<file path="config.mk">
export PLATFORM = ihp-sg13g2
export DESIGN_NAME = stack_reverser
export DESIGN_NICKNAME = d
export VERILOG_FILES = /design/src/rtl/stack_reverser.sv
export SDC_FILE = /design/constraint.sdc
export NUM_CORES = 1
export LEC_CHECK = 0
export BUFFER_PORTS_ARGS = -buffer_cell sg13g2_buf_4
export CORE_AREA = 18 18 81 84
export CTS_CLUSTER_DIAMETER = 60
export DETAILED_ROUTE_END_ITERATION = 10
export DIE_AREA = 0 0 99 102
export GPL_ROUTABILITY_DRIVEN = 0
export PLACE_DENSITY_LB_ADDON = 0.12
export SLEW_MARGIN = 20
export SYNTH_ARGS = -nofsm -noshare
export SYNTH_HDL_FRONTEND = slang
export SYNTH_SLANG_ARGS = --single-unit
</file>
<file path="constraint.sdc">
create_clock -name clk -period 1.3 [get_ports clk]
set_input_delay 0.065 -clock clk [delete_from_list [all_inputs] [get_ports clk]]
set_output_delay 0.065 -clock clk [all_outputs]
set_load 0.005 [all_outputs]
</file>
<file path="src/rtl/stack_reverser.sv">
// Frame reverser that drives an external LIFO through its push/pop port.
// Optional protocol checker on err is enabled by defining STACK_REVERSER_CHECK_EN.
module stack_reverser #(
  parameter int unsigned WIDTH = 4,
  parameter int unsigned DEPTH = 8
) (
  input  logic             clk,
  input  logic             rstn,
  input  logic [WIDTH-1:0] in_data,
  input  logic             in_valid,
  input  logic             in_last,
  output logic             in_ready,
  output logic [WIDTH-1:0] out_data,
  output logic             out_valid,
  output logic             out_last,
  input  logic             out_ready,
  output logic             stk_push,
  output logic             stk_pop,
  output logic [WIDTH-1:0] stk_din,
  input  logic [WIDTH-1:0] stk_dout,
  input  logic             stk_full,
  input  logic             stk_empty,
  output logic             busy,
  output logic             err
);

  localparam int unsigned CW = $clog2(DEPTH) + 1;
  localparam logic [CW-1:0] DepthC = CW'(DEPTH);
  localparam logic [CW-1:0] OneC   = CW'(1);

  typedef enum logic [1:0] {StFill, StPop, StEmit} state_e;

  state_e        state_q, state_d;
  logic [CW-1:0] count_q, count_d;
  logic          seg_last_q, seg_last_d;
  logic          accept, out_fire;

  assign accept   = in_valid & in_ready;
  assign out_fire = out_valid & out_ready;

  always_ff @(posedge clk or negedge rstn) begin
    if (!rstn) begin
      state_q    <= StFill;
      count_q    <= '0;
      seg_last_q <= 1'b0;
    end else begin
      state_q    <= state_d;
      count_q    <= count_d;
      seg_last_q <= seg_last_d;
    end
  end

  always_comb begin
    state_d    = state_q;
    count_d    = count_q;
    seg_last_d = seg_last_q;
    unique case (state_q)
      StFill: begin
        if (accept) begin
          count_d = count_q + OneC;
          if (in_last) begin
            seg_last_d = 1'b1;
            state_d    = StPop;
          end else if (count_q + OneC == DepthC) begin
            seg_last_d = 1'b0;
            state_d    = StPop;
          end
        end
      end
      StPop: state_d = StEmit;
      StEmit: begin
        if (out_fire) begin
          count_d = count_q - OneC;
          if (count_q == OneC) begin
            state_d    = StFill;
            seg_last_d = 1'b0;
          end else begin
            state_d = StPop;
          end
        end
      end
      default: state_d = StFill;
    endcase
  end

  // Every output is gated by rstn so the block is fully silent while held in reset.
  always_comb begin
    in_ready  = rstn & (state_q == StFill) & (count_q < DepthC);
    stk_push  = in_ready & in_valid;
    stk_din   = stk_push ? in_data : '0;
    stk_pop   = rstn & (state_q == StPop);
    out_valid = rstn & (state_q == StEmit);
    out_data  = out_valid ? stk_dout : '0;
    out_last  = out_valid & seg_last_q & (count_q == OneC);
    busy      = rstn & ((count_q != '0) | (state_q != StFill));
  end

`ifdef STACK_REVERSER_CHECK_EN
  logic err_q, chk_fail;

  // In EMIT the stack already holds one word fewer than count, so the
  // full-vs-count rule is only meaningful in FILL and POP.
  assign chk_fail = ((state_q == StFill) & stk_full & (count_q < DepthC)) |
                    ((state_q == StPop) & stk_empty) |
                    ((state_q != StEmit) & ~stk_full & (count_q == DepthC));

  always_ff @(posedge clk or negedge rstn) begin
    if (!rstn) err_q <= 1'b0;
    else       err_q <= err_q | chk_fail;
  end

  assign err = err_q;
`else
  logic unused_chk;
  assign unused_chk = stk_full ^ stk_empty;
  assign err        = 1'b0;
`endif

endmodule

</file>
After elaboration in Yosys (flattened, before gate mapping)
Cells that the tools add are included.
W data, S select, Z words.
{ "totals": {"in_bits": 15, "register_bits": 7, "out_inout_bits": 15, "elab_cells": 48} }
{ "classes": {"n_eq_ne": 8, "bitwise_logic": 10, "reduce_logical": 7, "mux": 17, "n_lt_le_gt_ge": 1, "addsub": 2} }
{ "op_table": {"columns": ["operator", "n"], "rows": [
  ["$mux W4", 4],
  ["$and A1 B1 Y1", 9],
  ["$mux W2", 4],
  ["$pmux W4 S2", 1],
  ["$mux W1", 6],
  ["$ne A2 B2 Y1 const B", 3],
  ["$pmux W2 S3", 1],
  ["$reduce_and A3 Y1", 2],
  ["$reduce_and A5 Y1", 1],
  ["$add A4 B1 Y4 const B", 1],
  ["$eq A4 B1 Y1 const B", 1],
  ["$eq A4 B4 Y1 const B", 1],
  ["$lt A4 B4 Y1 const B", 1],
  ["$reduce_bool A2 Y1", 2],
  ["$reduce_bool A4 Y1", 1],
  ["$sub A4 B1 Y4 const B", 1],
  ["$ne A3 B3 Y1 const B", 1],
  ["$eq A2 B1 Y1 const B", 1],
  ["$eq A2 B2 Y1 const B", 1],
  ["$logic_not A2 Y1", 1],
  ["$pmux W1 S2", 1],
  ["$or A1 B1 Y1", 1]
]} }

Depth between registers and ports, before layout
Gate-level depths: netlist of the first run.
{ "logic_depth": {"depth_word": 6, "mapped_depth": 5, "mapped_depth_nobuf": 4} }

Worst setup path after synthesis of the first run
OpenSTA, ideal clock, no wires.
{ "synth_timing": {"kind": "register -> register", "startpoint": "reg count_q[3]", "endpoint": "reg seg_last_q", "t_required_ns": 1.182, "path_stages_with_launch": 5, "n_path_buf": 0, "path_slack_ns": 0.418, "setup_ns": 0.118, "arrival_ns": 0.764, "cell_sequence": "dfrbpq_1 nand2b_1 o21ai_1 nand4_1 mux2_1"} }
{ "synth_via": {"elab_chain_cells": 5, "word_cells_on_any_way": 10, "cone_classes": "add/sub (1); order compare (1); eq/ne (5); bitwise (2); reduce/logical (1)"} }
{ "synth_lines": {"columns": ["item", "line", "source"], "rows": [
  ["start, declared", "34", "logic [CW-1:0] count_q, count_d;"],
  ["start signal, assigned", "48", "count_q <= count_d;"],
  ["branches (longest 4 deep; another with $add A4 B1 Y4)", null, null],
  ["$reduce_and A5 Y1 (no line) *", null, null],
  ["end signal, assigned", "49", "seg_last_q <= seg_last_d;"],
  ["end, declared", "35", "logic seg_last_q, seg_last_d;"]
]} }
Mark *: on every way between the ends.
A chain may end at the register's enable or synchronous reset.

Worst setup path after layout of the first run
{ "layout_timing": {"startpoint": "reg state_q[0]", "endpoint": "out stk_din[1]"} }
{ "layout_via": {"elab_chain_cells": 5} }
{ "layout_lines": {"columns": ["item", "line", "source"], "rows": [
  ["start, declared", "33", "state_e state_q, state_d;"],
  ["start signal, assigned", "43", "state_q <= StFill;"],
  ["start signal, assigned", "47", "state_q <= state_d;"],
  ["$logic_not A2 Y1", "88", "in_ready = rstn & (state_q == StFill) & (count_q < DepthC);"],
  ["$and A1 B1 Y1 (2 in series)", "88", null],
  ["$and A1 B1 Y1", "89", "stk_push = in_ready & in_valid;"],
  ["$mux W4", "90", "stk_din = stk_push ? in_data : '0;"],
  ["end, declared", "19", "output logic [WIDTH-1:0] stk_din,"]
]} }
Every way passes these cells.

==> results.txt, run 1 <==
The most frequent cell on the critical path is sg13g2_and2_1. The data required time at the worst endpoint is 1.24 ns. The proportion of netlist area held by the largest area contributor is 0.349. Summed over all nets, wire length on Metal4 after detailed routing comes to 24 um.

The xor/xnor cell area share of the yosys netlist came out at 0.0738. The post-synthesis instance area came out at 983 sq um. The critical path is of the reg -> out type.

Sorting the synthesized cells by how often they occur yields sg13g2_and2_1 (13), sg13g2_dfrbpq_1 (7), sg13g2_xnor2_1 (5). The number of top-level pins came out at 30. The share of the Yosys chip area taken by registers is 0.349. The max-slew violation count came out at 0.

Dividing the detail-routed wire length by the instance count gives 23.9 um. The peak supply drop came out at 3.91 mV. Ranked by total cell area, the synthesized netlist is headed by sg13g2_dfrbpq_1 (35%), sg13g2_and2_1 (12%), sg13g2_xnor2_1 (7.4%), sg13g2_mux2_1 (5.5%), sg13g2_buf_8 (4.8%). The delay of the slowest cell on the worst path is 0.23 ns.

After technology mapping, the gate count stands at 67. The total placed instance area is 1310 sq um. The number of warnings printed during yosys synthesis is 1. The H-tree depth reported by CTS came out at 1. After clock tree synthesis, the setup repair step added 0 buffers.

The number of buffers created by CTS came out at 3. The starting density of the core came out at 0.245. The data arrival time of the worst path came out at 1.00 ns.

For this run, the total global-route usage over all layers was measured as 0.0344. For the pin with the worst max-slew slack, the measured transition is 0.277 ns. The type of the tightest min-delay check is in -> async. Once detail routing completed, the nets flagged for antenna violations numbered 0. The maximum buffer depth of the clock tree came out at 2. After detailed routing, the number of remaining DRC violations is 0. The wire length of the first global-routing pass is 3640 um. The portion of synthesized area spent on multiplexers is 0.0554. The maximum fanout along the worst path came out at 6. The max-fanout violation count came to 0. STA classifies the critical path startpoint as a flop.

The signal on the critical path passes through nor4_1 > and2_1 > and2_1 > buf_4. The total Metal3 wirelength after detailed routing came out at 909 um. The share of the synthesized area in compound gates (AO/OA/AOI/OAI) is 0.0683. The overall die area came out at 10100 sq um. The floorplan has 17 rows. The clock edge transition at the registers on the reported setup and hold paths is 0.05 ns. Once detailed placement completed, the half-perimeter wirelength came to 1910 um.

The post-synthesis register bit count came out at 7. The number of tap instances is 0. The total grt overflow came out at 0. The number of different library cells in the post-synthesis netlist is 27. The Metal2 routed wirelength after detailed routing is 1340 um. The cell area power density came out at 809 nW/um^2.

For this design the static power due to leakage is 174 nW. The final setup skew came out at 0.00132 ns. The number of global-route vias before repair came out at 540. The number of DRC markers after the initial detailed-route iteration came out at 39. The clock period minus final worst setup slack came out at 1.06 ns. After routing, the total negative slack on setup checks comes to 0 ns. In the final layout, the share of cells above drive strength 1 is 0.337. TritonCTS built the clock tree.

The most repeated cell in the gate-level netlist after synthesis is sg13g2_and2_1. The tool flagged a number of max-cap violations equal to 0. The area fraction in and, or, nand and nor cells after synthesis came out at 0.369. The number of antenna diodes in the final layout is 0.

The final route contains 512 vias. Counting every net in the synthesized netlist gives 82. The category of the worst setup path capture point is an output pin.

The die outline width is 99 um. The run finished with clean final reports. The post-detailed-route via-to-cell ratio is 5.39.

For the worst-skew pair, the clock arrives at the later sink with an insertion delay of 0.15 ns. The worst slew slack as a fraction of its limit is 0.890. Dividing the final minimum period by the clock period gives 0.819.

The biggest area contributor in the post-synthesis netlist is sg13g2_dfrbpq_1. The die outline height came out at 102 um. The number of cells upsized or downsized after cts is 0. The first detailed-routing pass took 4 iterations.

The area growth from synthesis to layout is 36.7%. Timing would allow up to 0.939 GHz. In the synthesized netlist the dominant register cell turns out to be sg13g2_dfrbpq_1. The core region area is 4010 sq um. The average instance area after synthesis is 14.7 sq um.

For the worst flop-to-flop path, the logic depth is 4. The overall routed net length is 2270 um. The net count reported at finish is 111. The largest individual stage delay along the critical path comes from the cell sg13g2_dfrbpq_1. The CTS root buffer is sg13g2_buf_2. The count of endpoints failing setup in the final report came out at 0.

Setup repair after global routing left no endpoint under its margin. Entering global routing, the biggest net connects 9 pins. After synthesis, the largest family of logic cells by area is simple AND/OR/NAND/NOR gates. The final count of hold timing violations came to 0.

The number of buffers inserted by port buffering is 26. The number of clock sinks is 7. The post-route standard cell area excluding fillers came out at 1340 sq um. The number of hold buffers added after cts is 0. The initial antenna violation count is 0.
## area by class of cell
type / count / area, sq um
flip-flops and latches: 7 / 343
tie cells: 1 / 7.26
multi-input cells: 53 / 557
clock buffers: 3 / 27.2
repair buffers: 29 / 399
clock inverters: 1 / 5.44
fillers: 283 / 2670
inverters: 1 / 5.44
## through the flow
stage	utilization	std cells	total power, mW	hold WS [ns]	setup slack [ns]
floorplan	-	67	0.885	0.162	0.418
global placement	0.327	91	0.993	0.269	0.259
detailed placement	0.327	91	0.997	0.271	0.283
CTS	0.335	95	1.10	0.108	0.207
global route	0.335	95	1.17	0.100	0.128
finish	0.335	95	1.09	0.111	0.236
## worst paths after layout
kind	endpoint	startpoint	slack (ns)
worst max register to register	seg_last_q$_DFFE_PN0P_	count_q[3]$_DFFE_PN0P_	0.26
worst min-delay path	seg_last_q$_DFFE_PN0P_	rstn	0.11
min in group clk	state_q[1]$_DFFE_PN0P_	out_ready	0.17
worst max-delay path	stk_din[1]	state_q[0]$_DFFE_PN0P_	0.24
max in group asynchronous	count_q[1]$_DFFE_PN0P_	rstn	0.97
worst min register to register	seg_last_q$_DFFE_PN0P_	seg_last_q$_DFFE_PN0P_	0.32
## placed cells by master, fill, tap and decap left out
cell and n:
sg13g2_buf_4 26, sg13g2_and2_1 13, sg13g2_dfrbpq_1 7, sg13g2_xnor2_1 5
sg13g2_nor3_1 4, sg13g2_a21oi_1 4, sg13g2_nand2_1 3, sg13g2_mux2_1 3
sg13g2_nand3_1 3, sg13g2_buf_2 3, sg13g2_buf_1 3, sg13g2_inv_1 2
sg13g2_nor2_1 2, sg13g2_nand2b_1 2, sg13g2_o21ai_1 2, sg13g2_or2_1 2
sg13g2_nor2_2 1, sg13g2_nor4_1 1, sg13g2_nor2b_1 1, sg13g2_nor2b_2 1
sg13g2_and4_1 1, sg13g2_and3_1 1, sg13g2_nand2b_2 1, sg13g2_a21o_1 1
sg13g2_nand4_1 1, sg13g2_nand3b_1 1, sg13g2_tielo 1
## where the power goes
part,internal [mW],switching (mW),total [mW]
Combinational,0.272,0.192,0.464
Sequential,0.432,0.0927,0.525
Clock,0.0479,0.0511,0.0992
Total,0.752,0.336,1.09
## critical path, delay by kind of cell (launching register included)
family | cells | cell delay [ns]
buffers and inverters | 1 | 0.08
DFF | 1 | 0.23
and+or+nand+nor | 3 | 0.53
## state kept, by name, indices dropped and copies added (netlist names)
register and cells:
count_q 4, seg_last_q 1, state_q 2
## cell families (layout without fill, tap and decap cells)
| group | count (synthesis) | after routing |
|---|---|---|
| buffers and inverters | 6 | 34 |
| xor gates and xnor gates | 5 | 5 |
| and+or+nand+nor | 38 | 38 |
| DFF | 7 | 7 |
| AOI/OAI and AO/OA | 7 | 7 |
| other | 1 | 1 |
| muxes | 3 | 3 |
## layer usage
layer | part of all wire | up-vias | global-route usage
Metal5 | 0 | - | 0
Metal3 | 0.40 | 8 | 0.0476
Metal1 | - | 282 | -
Metal4 | 0.011 | 0 | 0
Metal2 | 0.59 | 222 | 0.0950
(Power assumes the default switching activity.)
==> run 2, diff against run 1 <==
Settings changed: ABC_AREA set to 1.
Clock period 1.3 ns to 1.11 ns, I/O delays scaled along.
==> results.txt, run 2 <==
Yosys attributes the largest share of cell area to sg13g2_dfrbpq_1 (35%), sg13g2_nand2_1 (13%), sg13g2_nor2_1 (8.9%), sg13g2_nor2b_1 (7.4%), sg13g2_inv_1 (6.7%). The remaining design rule violation count came out at 0 (unchanged). The post-detailed-route via-to-cell ratio came to 4.92 (-8.7%). The max-slew violation count is 0 (unchanged). The clock period minus final worst setup slack is 0.986 ns. The delay of the slowest cell on the worst path is 0.24 ns (about the same). The starting density of the core came out at 0.244 (-0.00136).

The total Metal3 wirelength after detailed routing came out at 1050 um (+16%). The post-synth net total is 98 (+20%). The post-synthesis instance area is 978 sq um (-0.55%).

The core region area is 4010 sq um (unchanged). The biggest area contributor in the post-synthesis netlist is sg13g2_dfrbpq_1. The number of tap instances came out at 0 (unchanged). The clock network fraction of design power is 0.094 (+0.003). The maximum buffer depth of the clock tree is 2 (unchanged). The final HPWL from detailed placement came out at 2010 um (+5.3%). The flip-flop count of the largest register after layout is 4 (unchanged).

The initial antenna violation count is 0 (unchanged). The switching part of the total power was 0.362 (+0.0532). The number of top-level pins is 30 (unchanged). The count of endpoints failing setup in the final report came to 0 (unchanged). The cell area power density came out at 951 nW/um^2 (+18%).

The wire length of the first global-routing pass is 3910 um (+7.3%). More flip-flops sit in one register than any other, and that register is count_q. The total grt overflow is 0 (unchanged). The overall routed net length came out at 2350 um (+3.3%).

The area growth from synthesis to layout came out at 43.4%. The proportion of netlist area held by the largest area contributor was 0.351 (+0.00194). The max-fanout violation count is 0 (unchanged). The worst-case setup margin in the final layout is 0.124 ns (-0.111 ns). The count of standard-cell rows is 17 (unchanged). The part of the total power dissipated in combinational logic came out at 0.475 (+0.049). The critical path is of the reg -> out type. The slew of the pin with the lowest slew margin is 0.177 ns (-0.0997 ns). The number of clock sinks came out at 7 (unchanged). The largest individual stage delay along the critical path comes from the cell sg13g2_dfrbpq_1. The data arrival time of the worst path is 0.93 ns (-0.07 ns). The worst reg2reg path depth is 8 (+4).

The number of DRC markers after the initial detailed-route iteration is 45 (+15%). The largest registers in the layout are count_q: 4 flops, state_q: 2 flops, seg_last_q: 1 flops. The share of post-route cells with drive strength above 1 came to 0.351 (+0.0140). The data required time at the worst endpoint was 1.05 ns (-0.19 ns). The cell-internal power was 851 uW (+13%). The die outline height came out at 102 um (unchanged). The worst register-to-register path ends at count_q[2]$_DFFE_PN0P_. The H-tree depth reported by CTS came out at 1 (unchanged). Setup repair after global routing left no endpoint under its margin. The clock edge transition at the registers on the reported setup and hold paths is 0.06 ns (about the same). The die outline width came to 99 um (unchanged). The cell that appears most often on the critical path is sg13g2_inv_2.

The CTS tree is done. The startpoint type of the worst setup path is a flop. The maximum fanout along the worst path is 5 (-1). The peak supply drop is 7.67 mV (+96%). The number of global-route vias before repair came to 603 (+12%). The post-detailed-route count of antenna-violating nets came to 0 (unchanged). The static power due to leakage came out at 171 nW (-1.6%).

The count of inserted antenna diode cells is 0 (unchanged). The worst slew slack as a fraction of its limit came out at 0.929 (+0.0398). The category of the worst setup path capture point is an output pin.

The share of the yosys chip area belonging to registers came out at 0.351 (+0.00194). The final setup skew came out at 0.00776 ns (+0.00644 ns). The setup total negative slack is 0 ns (unchanged). The post-route clock period utilization is 0.888.

The maximum achievable frequency is 1.01 GHz. The Metal2 routed wirelength after detailed routing is 1280 um (-4.0%). The largest net degree at the start of global routing was 9 (unchanged).

The source-to-sink clock delay at the later pin of the worst-skew pair is 0.16 ns (about the same). The net count reported at finish is 130 (+17%). The Metal4 wire length came to 9 um (-63%). The average instance area after synthesis came out at 11.8 sq um (-20%). The signal on the critical path passes through inv_2 > nand2_2 > nor2_1 > inv_2 > nor2b_1 > buf_4.

The number of warnings printed during yosys synthesis came out at 1 (unchanged). The number of hold buffers added after cts is 0 (unchanged). In the synthesized netlist the dominant register cell turns out to be sg13g2_dfrbpq_1. The number of max-cap violations is 0 (unchanged). The run finished with clean final reports. The logic depth of the worst path, buffers included came out at 6 (+2).

The number of buffers created by CTS came out at 3 (unchanged). The register-to-register setup slack came out at 0.17 ns (-0.09 ns). The cell sitting at the root of the clock tree is a sg13g2_buf_2. The min-delay analysis places its worst path in the category in -> async. Tracing the worst setup path back leads to its startpoint at state_q[0]$_DFFE_PN0P_.

The final count of hold timing violations came out at 0 (unchanged). The number of buffers inserted by port buffering was 26 (unchanged). The kind of cell with the highest combined delay along the critical path is simple AND/OR/NAND/NOR gates. Leaving out fill and tap cells, the most frequent cells in the layout are sg13g2_buf_4 (26), sg13g2_nand2_1 (16), sg13g2_nor2_1 (12), sg13g2_inv_1 (12), sg13g2_nor2b_1 (8). The worst register-to-register path begins at state_q[0]$_DFFE_PN0P_. The post-placement worst setup slack came to 0.189 ns (-0.0936 ns).

The number of different library cells in the post-synthesis netlist is 21 (-22%). The overall track demand over capacity in global routing came out at 0.0371 (+0.00271). The post-synthesis register bit count is 7 (unchanged).

The proportion of power drawn by flip-flops and latches is 0.431 (-0.051). The net switching power was 483 uW (+44%). The overall die area is 10100 sq um (unchanged).

The most common cell in the synthesized netlist is sg13g2_nand2_1. The total buffers and inverters traversed by the critical path came out at 3 (+2). The library cell used most frequently in the layout, excluding fill and tap cells, is sg13g2_buf_4.

The total via count after detailed routing is 561 (+9.6%). The number of optimization iterations in the first detailed-route pass is 2 (-2). The routed wirelength normalized by instance count was 20.6 um (-14%). The destination of the critical timing path is out_data[3]. Counting instances in the post-synthesis netlist gives the leading cell types as sg13g2_nand2_1 (17), sg13g2_inv_1 (12), sg13g2_nor2_1 (12). The number of cells produced by synthesis is 83 (+24%).
-- run 2: kinds of logic (layout without fill, tap and decap cells) --
kind of cell | Yosys count | in the layout | share of synthesized area
other | 1 | 1 | 0.00742
AO/OA/AOI/OAI | 8 | 8 | 0.0891
XOR/XNOR | 3 | 3 | 0.0445
flip-flops | 7 | 7 | 0.351
AND/OR/NAND/NOR | 49 | 49 | 0.416
buffers and inverters | 15 | 46 | 0.0928
-- run 2: through the flow --
step	cells	hold WS (ns)	utilization	power (mW)	instance area [sq um]
after floorplan	83	0.153	-	0.982	978
after global placement	110	0.268	0.340	1.21	1360
after detailed placement	110	0.266	0.340	1.21	1360
after CTS	114	0.0948	0.348	1.34	1400
after global routing	114	0.0840	0.350	1.47	1400
final	114	0.0974	0.350	1.33	1400
-- run 2: how the worst min path moves through the flow --
stage / endpoint / depth (start not counted) / slack (ns)
final: state_q[1]$_DFFE_PN0P_ / 1 / 0.1
after global routing: state_q[0]$_DFFE_PN0P_ / 1 / 0.08
after CTS: state_q[0]$_DFFE_PN0P_ / 1 / 0.09
after detailed placement: state_q[0]$_DFFE_PN0P_ / 1 / 0.27
after global placement: state_q[1]$_DFFE_PN0P_ / 1 / 0.27
after floorplan: count_q[0]$_DFFE_PN0P_ / 0 / 0.15
-- run 2: power by group through the flow --
stage | clock network, mW | logic, mW | registers, mW
after floorplan | 0 | 0.417 | 0.565
after global placement | 0 | 0.630 | 0.581
after detailed placement | 0 | 0.631 | 0.582
after CTS | 0.131 | 0.635 | 0.575
after global routing | 0.147 | 0.732 | 0.588
final | 0.125 | 0.634 | 0.575
-- run 2: layout make-up --
| cell class | count | area [sq um] |
|---|---|---|
| Fill cell | 274 | 2610 |
| Multi-Input combinational cell | 60 | 541 |
| Timing Repair Buffer | 28 | 394 |
| Sequential cell | 7 | 343 |
| Inverter | 14 | 85.3 |
| Clock buffer | 3 | 27.2 |
| Tie cell | 1 | 7.26 |
| Clock inverter | 1 | 5.44 |
-- run 2: timing repair --
action,4_1_cts,5_1_grt
setup endpoints to repair,0,8
gates resized for setup,0,2
setup buffers,0,0
-- run 2: routing by layer --
metal	global-route usage	vias to the layer above	part of all wire
Metal4	0	0	0.0038
Metal2	0.0903	241	0.55
Metal5	0	-	0
Metal3	0.0609	2	0.45
Metal1	-	318	-
